File: config.mk
export PLATFORM = ihp-sg13g2
export DESIGN_NAME = arithmetic_unit_flat
export DESIGN_NICKNAME = d
export VERILOG_FILES = /design/src/rtl/arithmetic_unit_if.sv /design/src/rtl/arithmetic_unit.sv /design/src/flat_wrapper.sv
export SDC_FILE = /design/constraint.sdc
export NUM_CORES = 1
export LEC_CHECK = 0
export ABC_AREA = 1
export CORE_UTILIZATION = 25
export DETAILED_ROUTE_END_ITERATION = 16
export DONT_BUFFER_PORTS = 1
export PLACE_DENSITY = 0.34
export REMOVE_ABC_BUFFERS = 1
export SYNTH_ARGS = -nofsm -noshare
export SYNTH_HDL_FRONTEND = slang
export SYNTH_SLANG_ARGS = --single-unit
File: constraint.sdc
create_clock -name clk -period 2.45 [get_ports clk]
set_input_delay 0.1225 -clock clk [delete_from_list [all_inputs] [get_ports clk]]
set_output_delay 0.1225 -clock clk [all_outputs]
set_load 0.01 [all_outputs]
File: src/rtl/arithmetic_unit_if.sv
// Operand/result bundle for the arithmetic unit.
//
// master : drives in_valid, A, B, S; observes result and flags.
// slave  : the arithmetic unit; consumes operands, drives result and flags.
//
// Signals:
//   in_valid  operands and S are valid this cycle
//   A, B      operands (B ignored for increment/decrement)
//   S         operation select: 00 add, 01 sub, 10 inc, 11 dec
//   result    registered result
//   carry     carry out (add/inc) or borrow (sub/dec)
//   overflow  signed two's-complement overflow
//   zero      result == 0
//   negative  result MSB
//   out_valid outputs hold a fresh result this cycle
interface arithmetic_unit_if #(
    parameter int unsigned WIDTH = 4
);
    logic             in_valid;
    logic [WIDTH-1:0] A;
    logic [WIDTH-1:0] B;
    logic [1:0]       S;
    logic [WIDTH-1:0] result;
    logic             carry;
    logic             overflow;
    logic             zero;
    logic             negative;
    logic             out_valid;

    modport master (
        output in_valid,
        output A,
        output B,
        output S,
        input  result,
        input  carry,
        input  overflow,
        input  zero,
        input  negative,
        input  out_valid
    );

    modport slave (
        input  in_valid,
        input  A,
        input  B,
        input  S,
        output result,
        output carry,
        output overflow,
        output zero,
        output negative,
        output out_valid
    );
endinterface

File: src/rtl/arithmetic_unit.sv
// Registered arithmetic unit: add, subtract, increment and decrement with
// carry/borrow, signed overflow, zero and negative flags. One cycle latency,
// no backpressure; every output comes straight from a flop.
//
// Ports:
//   clk  system clock, rising edge
//   rst  synchronous active-high reset; clears all outputs, wins over in_valid
//   bus  arithmetic_unit_if slave modport (operands in, result/flags out)
module arithmetic_unit #(
    parameter int unsigned WIDTH = 4
) (
    input  logic              clk,
    input  logic              rst,
    arithmetic_unit_if.slave  bus
);

    // Second operand after operation decode; inc/dec substitute the constant 1.
    logic [WIDTH-1:0] opb;
    logic             subtract;

    // One extra bit so the carry/borrow falls out of the arithmetic directly.
    logic [WIDTH:0]   ext;
    logic [WIDTH-1:0] res_d;
    logic             carry_d;
    logic             overflow_d;
    logic             zero_d;
    logic             negative_d;

    logic             a_msb;
    logic             b_msb;
    logic             r_msb;

    logic [WIDTH-1:0] result_q;
    logic             carry_q;
    logic             overflow_q;
    logic             zero_q;
    logic             negative_q;
    logic             valid_q;

    // Plain case: S may be X while in_valid is low, which must not trip
    // uniqueness checks.
    always_comb begin
        opb      = bus.B;
        subtract = 1'b0;
        case (bus.S)
            2'b00: begin
                opb      = bus.B;
                subtract = 1'b0;
            end
            2'b01: begin
                opb      = bus.B;
                subtract = 1'b1;
            end
            2'b10: begin
                opb      = WIDTH'(1);
                subtract = 1'b0;
            end
            2'b11: begin
                opb      = WIDTH'(1);
                subtract = 1'b1;
            end
            default: begin
                opb      = bus.B;
                subtract = 1'b0;
            end
        endcase
    end

    // For subtraction the top bit of the zero-extended difference is set
    // exactly when A < opb unsigned, i.e. the borrow.
    always_comb begin
        if (subtract) begin
            ext = {1'b0, bus.A} - {1'b0, opb};
        end else begin
            ext = {1'b0, bus.A} + {1'b0, opb};
        end
    end

    assign res_d   = ext[WIDTH-1:0];
    assign carry_d = ext[WIDTH];

    assign a_msb = bus.A[WIDTH-1];
    assign b_msb = opb[WIDTH-1];
    assign r_msb = res_d[WIDTH-1];

    // Signed overflow: the result sign disagrees with A when the effective
    // operands (B negated for subtraction) share A's sign.
    always_comb begin
        overflow_d = 1'b0;
        if (subtract) begin
            overflow_d = (a_msb != b_msb) && (r_msb != a_msb);
        end else begin
            overflow_d = (a_msb == b_msb) && (r_msb != a_msb);
        end
    end

    assign zero_d     = (res_d == '0);
    assign negative_d = r_msb;

    // Result and flags load only on in_valid, so X operands while idle never
    // reach the outputs.
    always_ff @(posedge clk) begin
        if (rst) begin
            result_q   <= '0;
            carry_q    <= 1'b0;
            overflow_q <= 1'b0;
            zero_q     <= 1'b0;
            negative_q <= 1'b0;
            valid_q    <= 1'b0;
        end else begin
            valid_q <= bus.in_valid;
            if (bus.in_valid) begin
                result_q   <= res_d;
                carry_q    <= carry_d;
                overflow_q <= overflow_d;
                zero_q     <= zero_d;
                negative_q <= negative_d;
            end
        end
    end

    assign bus.result    = result_q;
    assign bus.carry     = carry_q;
    assign bus.overflow  = overflow_q;
    assign bus.zero      = zero_q;
    assign bus.negative  = negative_q;
    assign bus.out_valid = valid_q;

endmodule

File: src/flat_wrapper.sv
// flat-port wrapper written by rule: the top's interface ports become plain ports
module arithmetic_unit_flat 
#(
    parameter int unsigned WIDTH = 4
)
  (clk, rst, bus_in_valid, bus_A, bus_B, bus_S, bus_result, bus_carry, bus_overflow, bus_zero, bus_negative, bus_out_valid);
  arithmetic_unit_if #(.WIDTH(WIDTH)) bus_i ();
  input  logic clk;
  input  logic rst;
  input wire logic [$bits(bus_i.in_valid)-1:0] bus_in_valid;
  input wire logic [$bits(bus_i.A)-1:0] bus_A;
  input wire logic [$bits(bus_i.B)-1:0] bus_B;
  input wire logic [$bits(bus_i.S)-1:0] bus_S;
  output wire logic [$bits(bus_i.result)-1:0] bus_result;
  output wire logic [$bits(bus_i.carry)-1:0] bus_carry;
  output wire logic [$bits(bus_i.overflow)-1:0] bus_overflow;
  output wire logic [$bits(bus_i.zero)-1:0] bus_zero;
  output wire logic [$bits(bus_i.negative)-1:0] bus_negative;
  output wire logic [$bits(bus_i.out_valid)-1:0] bus_out_valid;
  assign bus_i.in_valid = bus_in_valid;
  assign bus_i.A = bus_A;
  assign bus_i.B = bus_B;
  assign bus_i.S = bus_S;
  assign bus_result = bus_i.result;
  assign bus_carry = bus_i.carry;
  assign bus_overflow = bus_i.overflow;
  assign bus_zero = bus_i.zero;
  assign bus_negative = bus_i.negative;
  assign bus_out_valid = bus_i.out_valid;
  arithmetic_unit #(.WIDTH(WIDTH)) u_core (.clk(clk), .rst(rst), .bus(bus_i));
endmodule
==> results.txt, run 1 <==
The count of nets left with antenna violations after detail routing is 0. The total power came out at 0.000298 W. TritonCTS built the clock tree. The critical-path maximum fanout is 5. For this design, the slowest cell found on the critical path is sg13g2_nand2b_2. The max-cap violation count came out at 0. The number of inserted diodes came out at 0. The length in cells of the worst reg-to-reg path came out at 3. The cell family contributing the most delay on the critical path is simple AND/OR/NAND/NOR gates. The number of filler cells placed in the layout came out at between 300 and 400. The run finished with clean final reports. The core region is roughly 0.0043 mm2. The routed wire length on Metal4 came out at approximately 7 um.

The flip-flop and latch count after synthesis is 8. Headroom to the max-slew limit came out at 0.942. In this run the cell area of the synthesized design comes to 0.00113 mm2. The delay of the slowest cell on the worst path is 0.14 ns. In this run the critical register-to-register path is launched from u_core.bus.overflow$_SDFFE_PP0P_.

The count of vias placed by the detailed router is 543. The worst hold endpoint is u_core.bus.result[0]$_SDFFE_PP0P_. Dividing the final minimum period by the clock period gives 0.398. The hold buffer count at cts came out at 0. The number of global-route vias before repair came out at 532. For the pin with the worst max-slew slack, the measured transition is approximately 0.15 ns. After clock tree synthesis, the clock-pin slew on the worst setup and hold paths is 0.05 ns. The maximum number of pins on one net before global-route repair is 14. The residual DRC count came out at 0. The clock root buffer master is sg13g2_buf_2. The number of DRC markers in iteration 0 is 7. The fraction of layout cells with a size suffix above 1 came out at 0.173. For the final routed database, the setup TNS stands at 0 ns.

The number of hold-slack violations in the final timing report came out at 0. After synthesis, the netlist uses 20 different library cells. The number of placement rows is 17.

The power density of the placed cells is 246 mW/mm2. Setup repair after global routing left no endpoint under its margin. Along the worst hold path, the cell count comes to 1. The average instance area after synthesis came out at 11.9 um2.

Clock latency on the worst-skew pair, taken at its later pin, is 0.15 ns. Relative to the synthesized area, the layout overhead comes to 7.04%. After detailed routing, the number of vias per cell comes to between 5 and 6. The number of primary I/O pins came out at 22. The routed length per placed instance came out at 19.1 um. For this block, wires on Metal2 add up to 989 um. The proportion of synthesized chip area in sequential cells is 0.346. Summed over all layers, the global routing overflow is 0. The final critical path time including I/O delays and setup is approximately 1 ns. The wire-length estimate of the detail-placed layout is 1690 um. The maximum vdd ir drop came out at 413 uV. The die footprint is 0.0105 mm2. After detailed routing, the total wire length is 1990 um. The slack of the worst reg-to-reg path is 1.90 ns. The number of well taps came out at 0. The worst hold path begins at bus_in_valid. The number of H-tree levels came out at 1. The synthesized instance count is 95. The post-cts repair resize count is 0. In this run the worst hold path is classified as input port to flop. The final-stage net count is between 100 and 150. At the worst endpoint, the required time is 2.50 ns. The clock sink count is 8. The first global-routing pass estimated 3180 um of wire. The total number of yosys warnings is 1.

The final count of negative-setup-slack endpoints came out at 0. For this design the static power due to leakage is approximately 190 nW. The share of the core filled with cells in the final layout is 0.283. For the final database, setup skew stands at 0 ns. The number of clock buffers added by TritonCTS is 3. The congestion estimate from routability-driven global placement came to 0.484.

The combined global-route utilization of all metal layers came out at 0.0288. The number of port buffers came out at 0. The initial utilization of the core area, before any placement, comes to 0.264. No sink is reached through more buffers than the 2 on the longest clock path. The die height is around 100 um. The number of max-fanout violations in the final report came out at 0.

The post-CTS setup buffer count came out at 0. The kind of end point of the critical path is a flop. The worst setup path is launched from an input port. The final worst hold slack came out at 0.0399 ns.

The initial antenna violation count came out at 0. The Metal3 wire length is 987 um. The critical path start-end classification is input port to flop. The maximum frequency from static timing analysis is 1030 MHz. The number of iterations in the first detailed-routing pass came out at 2. The capture instance of the worst register-to-register path is u_core.bus.overflow$_SDFFE_PP0P_. Traced cell by cell, the critical path runs through nor2_2, nand3_1, nand2b_2, nand3_1, nor2b_2, nand2b_2, nand2_2, nand2_2, nand2_2, nor2b_2, nor2b_2. The floorplan die width is 102 um. The total count of max-transition violations in the final report came out at 0. The number of buffers and inverters on the critical path is 0. At the worst endpoint, the arrival time is 1.02 ns.
## worst max path at each step
stage / from / to / slack, ns / depth (start not counted)
2_1_floorplan: bus_S[1] / u_core.bus.overflow$_SDFFE_PP0P_ / 1.42 / 11
3_3_place_gp: bus_S[1] / u_core.bus.overflow$_SDFFE_PP0P_ / 1.32 / 13
3_5_place_dp: bus_S[1] / u_core.bus.overflow$_SDFFE_PP0P_ / 1.30 / 11
4_1_cts: bus_S[1] / u_core.bus.overflow$_SDFFE_PP0P_ / 1.48 / 11
5_1_grt: bus_S[1] / u_core.bus.zero$_SDFFE_PP0P_ / 1.32 / 9
6_report: bus_S[1] / u_core.bus.overflow$_SDFFE_PP0P_ / 1.48 / 11
## sequential cells by signal, indices dropped and copies added (netlist names)
signal and count:
u_core.bus.carry 1, u_core.bus.out_valid 1, u_core.bus.overflow 1, u_core.bus.result 4
u_core.bus.zero 1
## cells by family after synthesis
group,count (synthesis),share of synthesized area
xor+xnor,4,0.0512
flops,8,0.346
other cells,1,0.00640
simple gates,47,0.371
compound gates,16,0.128
buf+inv,19,0.0976
## per-stage QoR
stage | cell area (um2) | setup slack, ns | std cells
6_report | 1210 | 1.48 | 104
5_1_grt | 1210 | 1.32 | 104
4_1_cts | 1200 | 1.48 | 103
3_5_place_dp | 1170 | 1.30 | 100
3_3_place_gp | 1170 | 1.32 | 100
2_1_floorplan | 1170 | 1.42 | 100
## worst register-to-register path, stage by stage, from the launching register on
cell	delay, ns
sg13g2_dfrbpq_1	0.22
sg13g2_inv_1	0.04
sg13g2_a21oi_1	0.08
sg13g2_nor2b_2	0.10
## report_power, final
part           internal [W]  total [W]  switching, W
clock network     0.0000242  0.0000529     0.0000285
logic             0.0000224  0.0000518     0.0000295
registers          0.000187   0.000194    0.00000631
total              0.000234   0.000298     0.0000643
## layout make-up
class                   count  area (um2)  area share
tie cells                   8        58.1      0.0478
flip-flops and latches      8         392       0.323
inverters                  17        96.2      0.0792
clock buffers               3        27.2      0.0224
multi-input cells          67         624       0.514
repair buffers              1        16.3      0.0135
## cells in the mapped netlist, drive strengths merged
cell type	n	area, um2
and2	1	9.07
dfrbpq	8	392
a21oi	10	90.7
inv	17	96.2
tiehi	1	7.26
nand2b	3	38.1
xnor2	3	43.5
o21ai	6	54.4
nor2	10	76.2
buf	2	14.5
nor2b	4	47.2
nand3	7	63.5
xor2	1	14.5
nor3	1	9.07
nand2	21	178
## per-layer routing
metal | track usage | part of all wire | vias up
Metal1 | - | - | 309
Metal3 | 0.0483 | 0.50 | 4
Metal5 | 0 | 0 | -
Metal4 | 0 | 0.0035 | 0
Metal2 | 0.0694 | 0.50 | 230
## cell usage in the layout (no fill, tap or decap)
master,n
sg13g2_inv_1,15
sg13g2_nor2b_1,1
sg13g2_nand3_1,7
sg13g2_dlygate4sd3_1,1
sg13g2_xor2_1,1
sg13g2_nand2b_2,2
sg13g2_xnor2_1,3
sg13g2_inv_2,2
sg13g2_nand2_2,7
sg13g2_nand2_1,14
sg13g2_and2_1,1
sg13g2_a21oi_1,10
sg13g2_tiehi,8
sg13g2_dfrbpq_1,8
sg13g2_nor2_1,9
sg13g2_o21ai_1,6
sg13g2_nor2b_2,3
sg13g2_nand2b_1,1
sg13g2_nor3_1,1
sg13g2_buf_2,3
sg13g2_nor2_2,1
Power figures use the tool's default switching activity.
==> run 2, diff against run 1 <==
clock period = 0.9 ns   (was 2.45 ns; I/O delays follow)
==> results.txt, run 2 (synthesis gave the netlist of run 1 again) <==
Run status: complete, no violations (unchanged). The critical-path maximum fanout came out at 4 (was 5). The number of flip-flops under the largest register name is 4 (unchanged).

The critical path start-end classification is input port to flop (unchanged). The die footprint is 0.0105 mm2 (unchanged). The power density of the placed cells came out at 630 mW/mm2 (was 246 mW/mm2). The final worst hold slack was 0.0159 ns (was 0.0399 ns). The data arrival time at the worst-slack endpoint came out at 0.90 ns (was 1.02 ns). The clock transition at the registers of the reported paths came out at 0.05 ns (about the same). The measured slew at the worst slew-check pin is 0.141 ns (was 0.146 ns). The combined buffer and inverter count along the critical path is 0 (unchanged). The relative max-transition margin was 0.944 (was 0.942).

The cell internal power dissipation is 0.000655 W (was 0.000234 W). The detailed-routing wirelength on Metal2 came out at 1150 um (was 989 um). The routed wire length on Metal4 is 0 um (was 7 um). The number of global-route vias before repair came out at 636 (was 532). Setup repair after global routing missed its margin: yes (was no). The max-cap violation count came out at 0 (unchanged). The combinational power share was 0.202 (was 0.174).

The portion of total power attributed to the clock network came out at 0.172 (was 0.177). The detailed-route wire length is 2170 um (was 1990 um). The switching part of the total came out at 0.224 (was 0.215). The total count of max-transition violations in the final report came to 0 (unchanged). The leakage component of the power came to 185 nW (was 192 nW).

The clock sink count is 8 (unchanged). The combined global-route utilization of all metal layers is 0.0310 (was 0.0288). CP cell instances: nor2_2, nand3_1, nand2b_2, nand3_1, nor2b_2, nand2b_2, nand2_2, nand2_2, nand2_2, nor2b_2, nor2b_2 (unchanged). The type of element launching the critical path is an input port (unchanged). The final count of negative-setup-slack endpoints was 0 (unchanged).

The maximum frequency from static timing analysis came out at around 1200 MHz. The clock root buffer master is sg13g2_buf_2 (unchanged). The net switching power came out at 0.000189 W (was 0.0000643 W). The top cell family by delay on the critical path was simple AND/OR/NAND/NOR gates (unchanged). The most common cell after layout, fill and taps aside is sg13g2_inv_1 (unchanged). The cell with the largest stage delay on the worst path was sg13g2_nand2b_2 (unchanged).

The count of vias placed by the detailed router came to 591 (was 543). The number of DRC markers in iteration 0 was 25 (was 7). The setup TNS came to 0 ns (unchanged). The kind of end point of the critical path is a flop (unchanged). The number of primary I/O pins came out at 22 (unchanged). The number of well taps came out at 0 (unchanged).

The final-stage net count came out at 132 (was 119). The count of nets left with antenna violations after detail routing came out at 0 (unchanged). The number of hold-slack violations in the final timing report came out at 0 (unchanged). The detailed placer's ending HPWL is 1740 um (was 1690 um).

The area overhead of the layout relative to synthesis is 18.1% (was 7.04%). The worst hold path class is input port to flop (unchanged). The final critical path time including I/O delays and setup came out at 0.850 ns. The setup skew after layout came out at 0 ns (unchanged). Commonest cells after routing, fill and taps aside: sg13g2_inv_1 (15), sg13g2_nand2_1 (12), sg13g2_buf_1 (12) (was sg13g2_inv_1 (15), sg13g2_nand2_1 (14), sg13g2_a21oi_1 (10)). The portion of total power attributed to sequential cells is 0.625 (was 0.649). The number of max-fanout violations in the final report is 0 (unchanged). The global-route wire length before repair came to 3540 um (was 3180 um). The number of iterations in the first detailed-routing pass is 4 (was 2).

The floorplan die width came to 102 um (unchanged). The effective utilization at floorplan was 0.264 (unchanged). The final critical-path share of the clock period came out at 0.944.

The number of port buffers came out at 0 (unchanged). The total clock buffers created by CTS came to 3 (unchanged). The TritonCTS clock tree is done (unchanged). The number of placement rows is 17 (unchanged). The weighted congestion reported at the end of routability-driven placement came out at 0.486 (was 0.484).

The via count normalized by instance count came out at 5.05 (was 5.22). The clock tree buffer depth is 2 (unchanged). The maximum number of pins on one net before global-route repair was 10 (was 14).

The delay of the slowest cell on the worst path is 0.15 ns (was 0.14 ns). The die height came out at 102 um (unchanged). The Metal3 wire length is 1030 um (was 987 um). The number of H-tree levels came out at 1 (unchanged). The insertion delay of the later-clocked pin in the worst-skew pair was 0.15 ns (about the same).

The initial antenna violation count came to 0 (unchanged). The fraction of layout cells with a size suffix above 1 is 0.197 (was 0.173). The number of inserted diodes is 0 (unchanged). The total congestion overflow came out at 0 (unchanged). The number of filler cells placed in the layout came to 313 (was 316). The residual DRC count is 0 (unchanged). The routed length per placed instance came out at 18.6 um (was 19.1 um). The data required time at the worst endpoint is 0.95 ns (was 2.50 ns). The maximum vdd ir drop came to 960 uV (was 413 uV). The core area is 0.00429 mm2 (unchanged).
==> run 2: changes by cell type in the layout (fill, tap and decap cells not counted) <==
cell	change
sg13g2_buf_1	+12
sg13g2_nor2_1	-1
sg13g2_nand2_2	+2
sg13g2_a21oi_2	+2
sg13g2_nor2_2	+1
sg13g2_dlygate4sd3_1	+1
sg13g2_a21oi_1	-2
sg13g2_nand2_1	-2
==> run 2: final timing paths <==
check | to | startpoint | slack [ns] | cells after the start
setup / recovery | u_core.bus.overflow$_SDFFE_PP0P_ | bus_S[1] | 0.05 | 11
hold / removal | u_core.bus.overflow$_SDFFE_PP0P_ | rst | 0.02 | 2
setup reg to reg | u_core.bus.overflow$_SDFFE_PP0P_ | u_core.bus.overflow$_SDFFE_PP0P_ | 0.35 | 3
hold reg to reg | u_core.bus.zero$_SDFFE_PP0P_ | u_core.bus.zero$_SDFFE_PP0P_ | 0.34 | 2
==> run 2: stage by stage <==
stage	util	std cells	total power (W)	setup WS [ns]	area [um2]
2_1_floorplan	-	100	0.000652	-0.0573	1170
3_3_place_gp	0.292	111	0.000693	-0.135	1250
3_5_place_dp	0.292	111	0.000694	-0.133	1250
4_1_cts	0.306	116	0.000846	0.0291	1310
5_1_grt	0.312	117	0.000889	-0.0338	1340
6_report	0.312	117	0.000844	0.0501	1340
==> run 2: metal layers <==
| metal | vias to the layer above | track usage | share of wire |
|---|---|---|---|
| Metal1 | 336 | - | - |
| Metal2 | 255 | 0.0764 | 0.53 |
| Metal3 | 0 | 0.0510 | 0.47 |
| Metal4 | 0 | 0 | 0 |
| Metal5 | - | 0 | 0 |
==> run 2: repair_timing <==
item	in CTS	in global routing
endpoints found under the setup margin	0	5
hold buffers	2	0
setup buffers	0	1
endpoints found under the hold margin	6	0
resized for setup	0	5
==> run 2: power by group through the flow <==
stage	registers (W)	logic [W]	clock network (W)
after floorplan	0.000531	0.000121	0
after global placement	0.000536	0.000157	0
after detailed placement	0.000536	0.000158	0
after CTS	0.000529	0.000166	0.000151
after global routing	0.000530	0.000196	0.000163
final	0.000527	0.000171	0.000145
==> run 2: area by class of cell <==
type                       count  area, um2  share of cell area
multi-input combinational     67        646               0.482
sequential                     8        392               0.293
inverter                      17       96.2              0.0718
clock buffer                   3       27.2              0.0203
tie                            8       58.1              0.0434
timing repair buffer          14        120              0.0894
==> run 3, diff against run 2 <==
==> constraint.sdc (replaced) <==
create_clock -name clk -period 1 [get_ports clk]
set_input_delay 0.05 -clock clk [delete_from_list [all_inputs] [get_ports clk]]
set_output_delay 0.05 -clock clk [all_outputs]
set_load 0.1 [all_outputs]
==> results.txt, run 3 (synthesis gave the netlist of run 1 again) <==
The clock tree buffer depth came out at 2 (unchanged). The clock transition at the registers of the reported paths is 0.05 ns (about the same). The die footprint came out at 0.0105 mm2 (unchanged). The routed length per placed instance was 18.1 um (was 18.6 um). The number of filler cells placed in the layout is 313 (unchanged). The top cell family by delay on the critical path is simple AND/OR/NAND/NOR gates (unchanged). The portion of total power attributed to the clock network is 0.150 (was 0.172). The combinational power share came to 0.295 (was 0.202).

The post-CTS setup buffer count is 0 (unchanged). CP cell instances: nor2_2, nand3_1, nand2b_2, nand3_1, nor2b_2, nand2b_2, nand2_2, nand2_2, nand2_2, nor2b_2, nor2b_2 (unchanged). The cell depth of the worst hold path is 2 (unchanged).

The slack of the worst reg-to-reg path came out at 0.49 ns (was 0.35 ns). The floorplan die width came to 102 um (unchanged). The maximum vdd ir drop is 3400 uV (was 960 uV). The number of well taps is 0 (unchanged).

The TritonCTS clock tree was done (unchanged). The effective utilization at floorplan came out at 0.264 (unchanged). The number of primary I/O pins came out at 22 (unchanged). The core area is 0.00429 mm2 (unchanged). The critical-path maximum fanout is 4 (unchanged). The Metal3 wire length came out at 1040 um (was 1030 um). The register area came out at 392 um2 (unchanged). The routed wire length on Metal4 is 23 um (was 0 um). The max-cap violation count came out at 0 (unchanged). The cell with the largest stage delay on the worst path is sg13g2_nand2b_2 (unchanged). The beginning of the worst register-to-register path is u_core.bus.overflow$_SDFFE_PP0P_ (unchanged). The total power is 0.000853 W (was 0.000844 W). The final critical-path share of the clock period is 0.864.

The clock sink count is 8 (unchanged). The delay of the slowest cell on the worst path is 0.14 ns (was 0.15 ns). The count of vias placed by the detailed router is 594 (was 591). The total congestion overflow is 0 (unchanged). The number of max-fanout violations in the final report came out at 0 (unchanged).

The number of DRC markers in iteration 0 is 8 (was 25). The detailed-route wire length came out at 2170 um (about the same). Setup repair after global routing missed its margin: no (was yes).

Commonest cells after routing, fill and taps aside: sg13g2_inv_1 (15), sg13g2_nand2_1 (14), sg13g2_nor2_1 (9), sg13g2_a21oi_1 (9), sg13g2_buf_2 (9) (was sg13g2_inv_1 (15), sg13g2_nand2_1 (12), sg13g2_buf_1 (12)). The count of nets left with antenna violations after detail routing is 0 (unchanged). The initial antenna violation count came to 0 (unchanged). The worst hold endpoint is u_core.bus.out_valid$_SDFF_PP0_ (was u_core.bus.overflow$_SDFFE_PP0P_). The detailed placer's ending HPWL came out at 1780 um (was 1740 um).

The maximum number of pins on one net before global-route repair is 11 (was 10). The type of element launching the critical path is an input port (unchanged). The capture instance of the worst register-to-register path is u_core.bus.overflow$_SDFFE_PP0P_ (unchanged).

The final count of negative-setup-slack endpoints was 0 (unchanged). The number of placement rows is 17 (unchanged). The total clock buffers created by CTS is 3 (unchanged). The final-stage net count came out at 135 (was 132). The residual DRC count is 0 (unchanged). The most common cell after layout, fill and taps aside was sg13g2_inv_1 (unchanged). The portion of total power attributed to sequential cells came out at 0.554 (was 0.625). The setup skew after layout is 0 ns (unchanged). The via count normalized by instance count is 4.95 (was 5.05). The share of the core filled with cells in the final layout came out at 0.318 (was 0.312). Run status: complete, no violations (unchanged).

The net switching power came out at 0.000255 W (was 0.000189 W). The length in cells of the worst reg-to-reg path is 3 (unchanged). The weighted congestion reported at the end of routability-driven placement is 0.487 (was 0.486). The measured slew at the worst slew-check pin is 0.413 ns (was 0.141 ns). The cell internal power dissipation came out at 0.000598 W (was 0.000655 W). The number of global-route vias before repair came out at 627 (was 636). The combined buffer and inverter count along the critical path came out at 0 (unchanged).

The insertion delay of the later-clocked pin in the worst-skew pair came to 0.15 ns (about the same). The switching part of the total came out at 0.299 (was 0.224). The data arrival time at the worst-slack endpoint was 0.91 ns (was 0.90 ns). The final critical path time including I/O delays and setup came out at between 0.8 and 0.9 ns.

The combined global-route utilization of all metal layers came out at 0.0319 (was 0.0310). Static timing analysis puts the maximum clock frequency at 1160 MHz. The number of H-tree levels is 1 (unchanged). The number of hold-slack violations in the final timing report came to 0 (unchanged). The fraction of layout cells with a size suffix above 1 came out at 0.217 (was 0.197). The clock root buffer master was sg13g2_buf_2 (unchanged).

The area overhead of the layout relative to synthesis is 20.2% (was 18.1%). The detailed-routing wirelength on Metal2 is 1110 um (was 1150 um). The kind of end point of the critical path is a flop (unchanged).

The critical path start-end classification is input port to flop (unchanged). The number of inserted diodes came to 0 (unchanged). The power density of the placed cells came out at 626 mW/mm2 (was 630 mW/mm2). The total count of max-transition violations in the final report was 0 (unchanged). The number of iterations in the first detailed-routing pass came out at 3 (was 4).

The die height came out at 102 um (unchanged). The leakage component of the power came out at 183 nW (was 185 nW). The origin of the worst min-delay path was bus_in_valid (was rst).

The number of port buffers came out at 0 (unchanged). The global-route wire length before repair is 3570 um (was 3540 um). The relative max-transition margin came out at 0.835 (was 0.944). The data required time at the worst endpoint came out at 1.04 ns (was 0.95 ns).

The worst hold path class is input port to flop (unchanged). The final worst slack is 0.136 ns (was 0.0501 ns). The area taken by multi-input logic gates was 630 um2 (was 646 um2). The minimum setup slack after placement came out at -0.0462 ns (was -0.133 ns). The number of flip-flops under the largest register name is 4 (unchanged).
-- run 3: cell count changes in the layout (fill, tap and decap cells not counted), sizes merged --
cell / previous run / this run
buf: 15 / 18
-- run 3: metrics by stage --
step / area, um2 / TNS (ns) / hold WS [ns] / cells
after floorplan: 1170 / -0.0463 / 0.103 / 100
after global placement: 1300 / -0.0687 / 0.105 / 115
after detailed placement: 1300 / -0.0829 / 0.108 / 115
after CTS: 1360 / 0 / 0.00130 / 120
after global routing: 1360 / 0 / 0.00949 / 120
final: 1360 / 0 / 0.00293 / 120
-- run 3: power groups by stage --
stage	Sequential (W)	Clock, W	Combinational [W]
2_1_floorplan	0.000566	0	0.000109
3_3_place_gp	0.000479	0	0.000244
3_5_place_dp	0.000479	0	0.000246
4_1_cts	0.000472	0.000137	0.000254
5_1_grt	0.000473	0.000149	0.000278
6_report	0.000473	0.000128	0.000252
-- run 3: what timing repair did --
action                                 4_1_cts  5_1_grt
endpoints found under the hold margin        6        0
hold buffers                                 2        0
setup endpoints to repair                    0        2
resized for setup                            0        1
-- run 3: routing by layer --
metal / track usage / vias up / part of all wire
Metal5: 0 / - / 0
Metal4: 0.00140 / 0 / 0.011
Metal3: 0.0510 / 7 / 0.48
Metal2: 0.0792 / 244 / 0.51
Metal1: - / 343 / -
-- run 3: how the worst max path moves through the flow --
stage / start / to / slack (ns) / cells past startpoint
final: bus_S[1] / u_core.bus.overflow$_SDFFE_PP0P_ / 0.14 / 11
after global routing: bus_S[1] / u_core.bus.overflow$_SDFFE_PP0P_ / 0.0007 / 13
after CTS: bus_B[1] / u_core.bus.overflow$_SDFFE_PP0P_ / 0.11 / 14
after detailed placement: bus_B[1] / u_core.bus.overflow$_SDFFE_PP0P_ / -0.05 / 14
after global placement: bus_B[1] / u_core.bus.overflow$_SDFFE_PP0P_ / -0.04 / 14
after floorplan: u_core.bus.result[3]$_SDFFE_PP0P_ / u_core.bus.result[3]$_SDFFE_PP0P_ / -0.05 / 2
-- run 3: area by class of cell --
cell class,count,area share
repair buffers,17,0.117
flip-flops and latches,8,0.288
tie cells,8,0.0426
inverters,17,0.0706
multi-input cells,67,0.462
clock buffers,3,0.0200
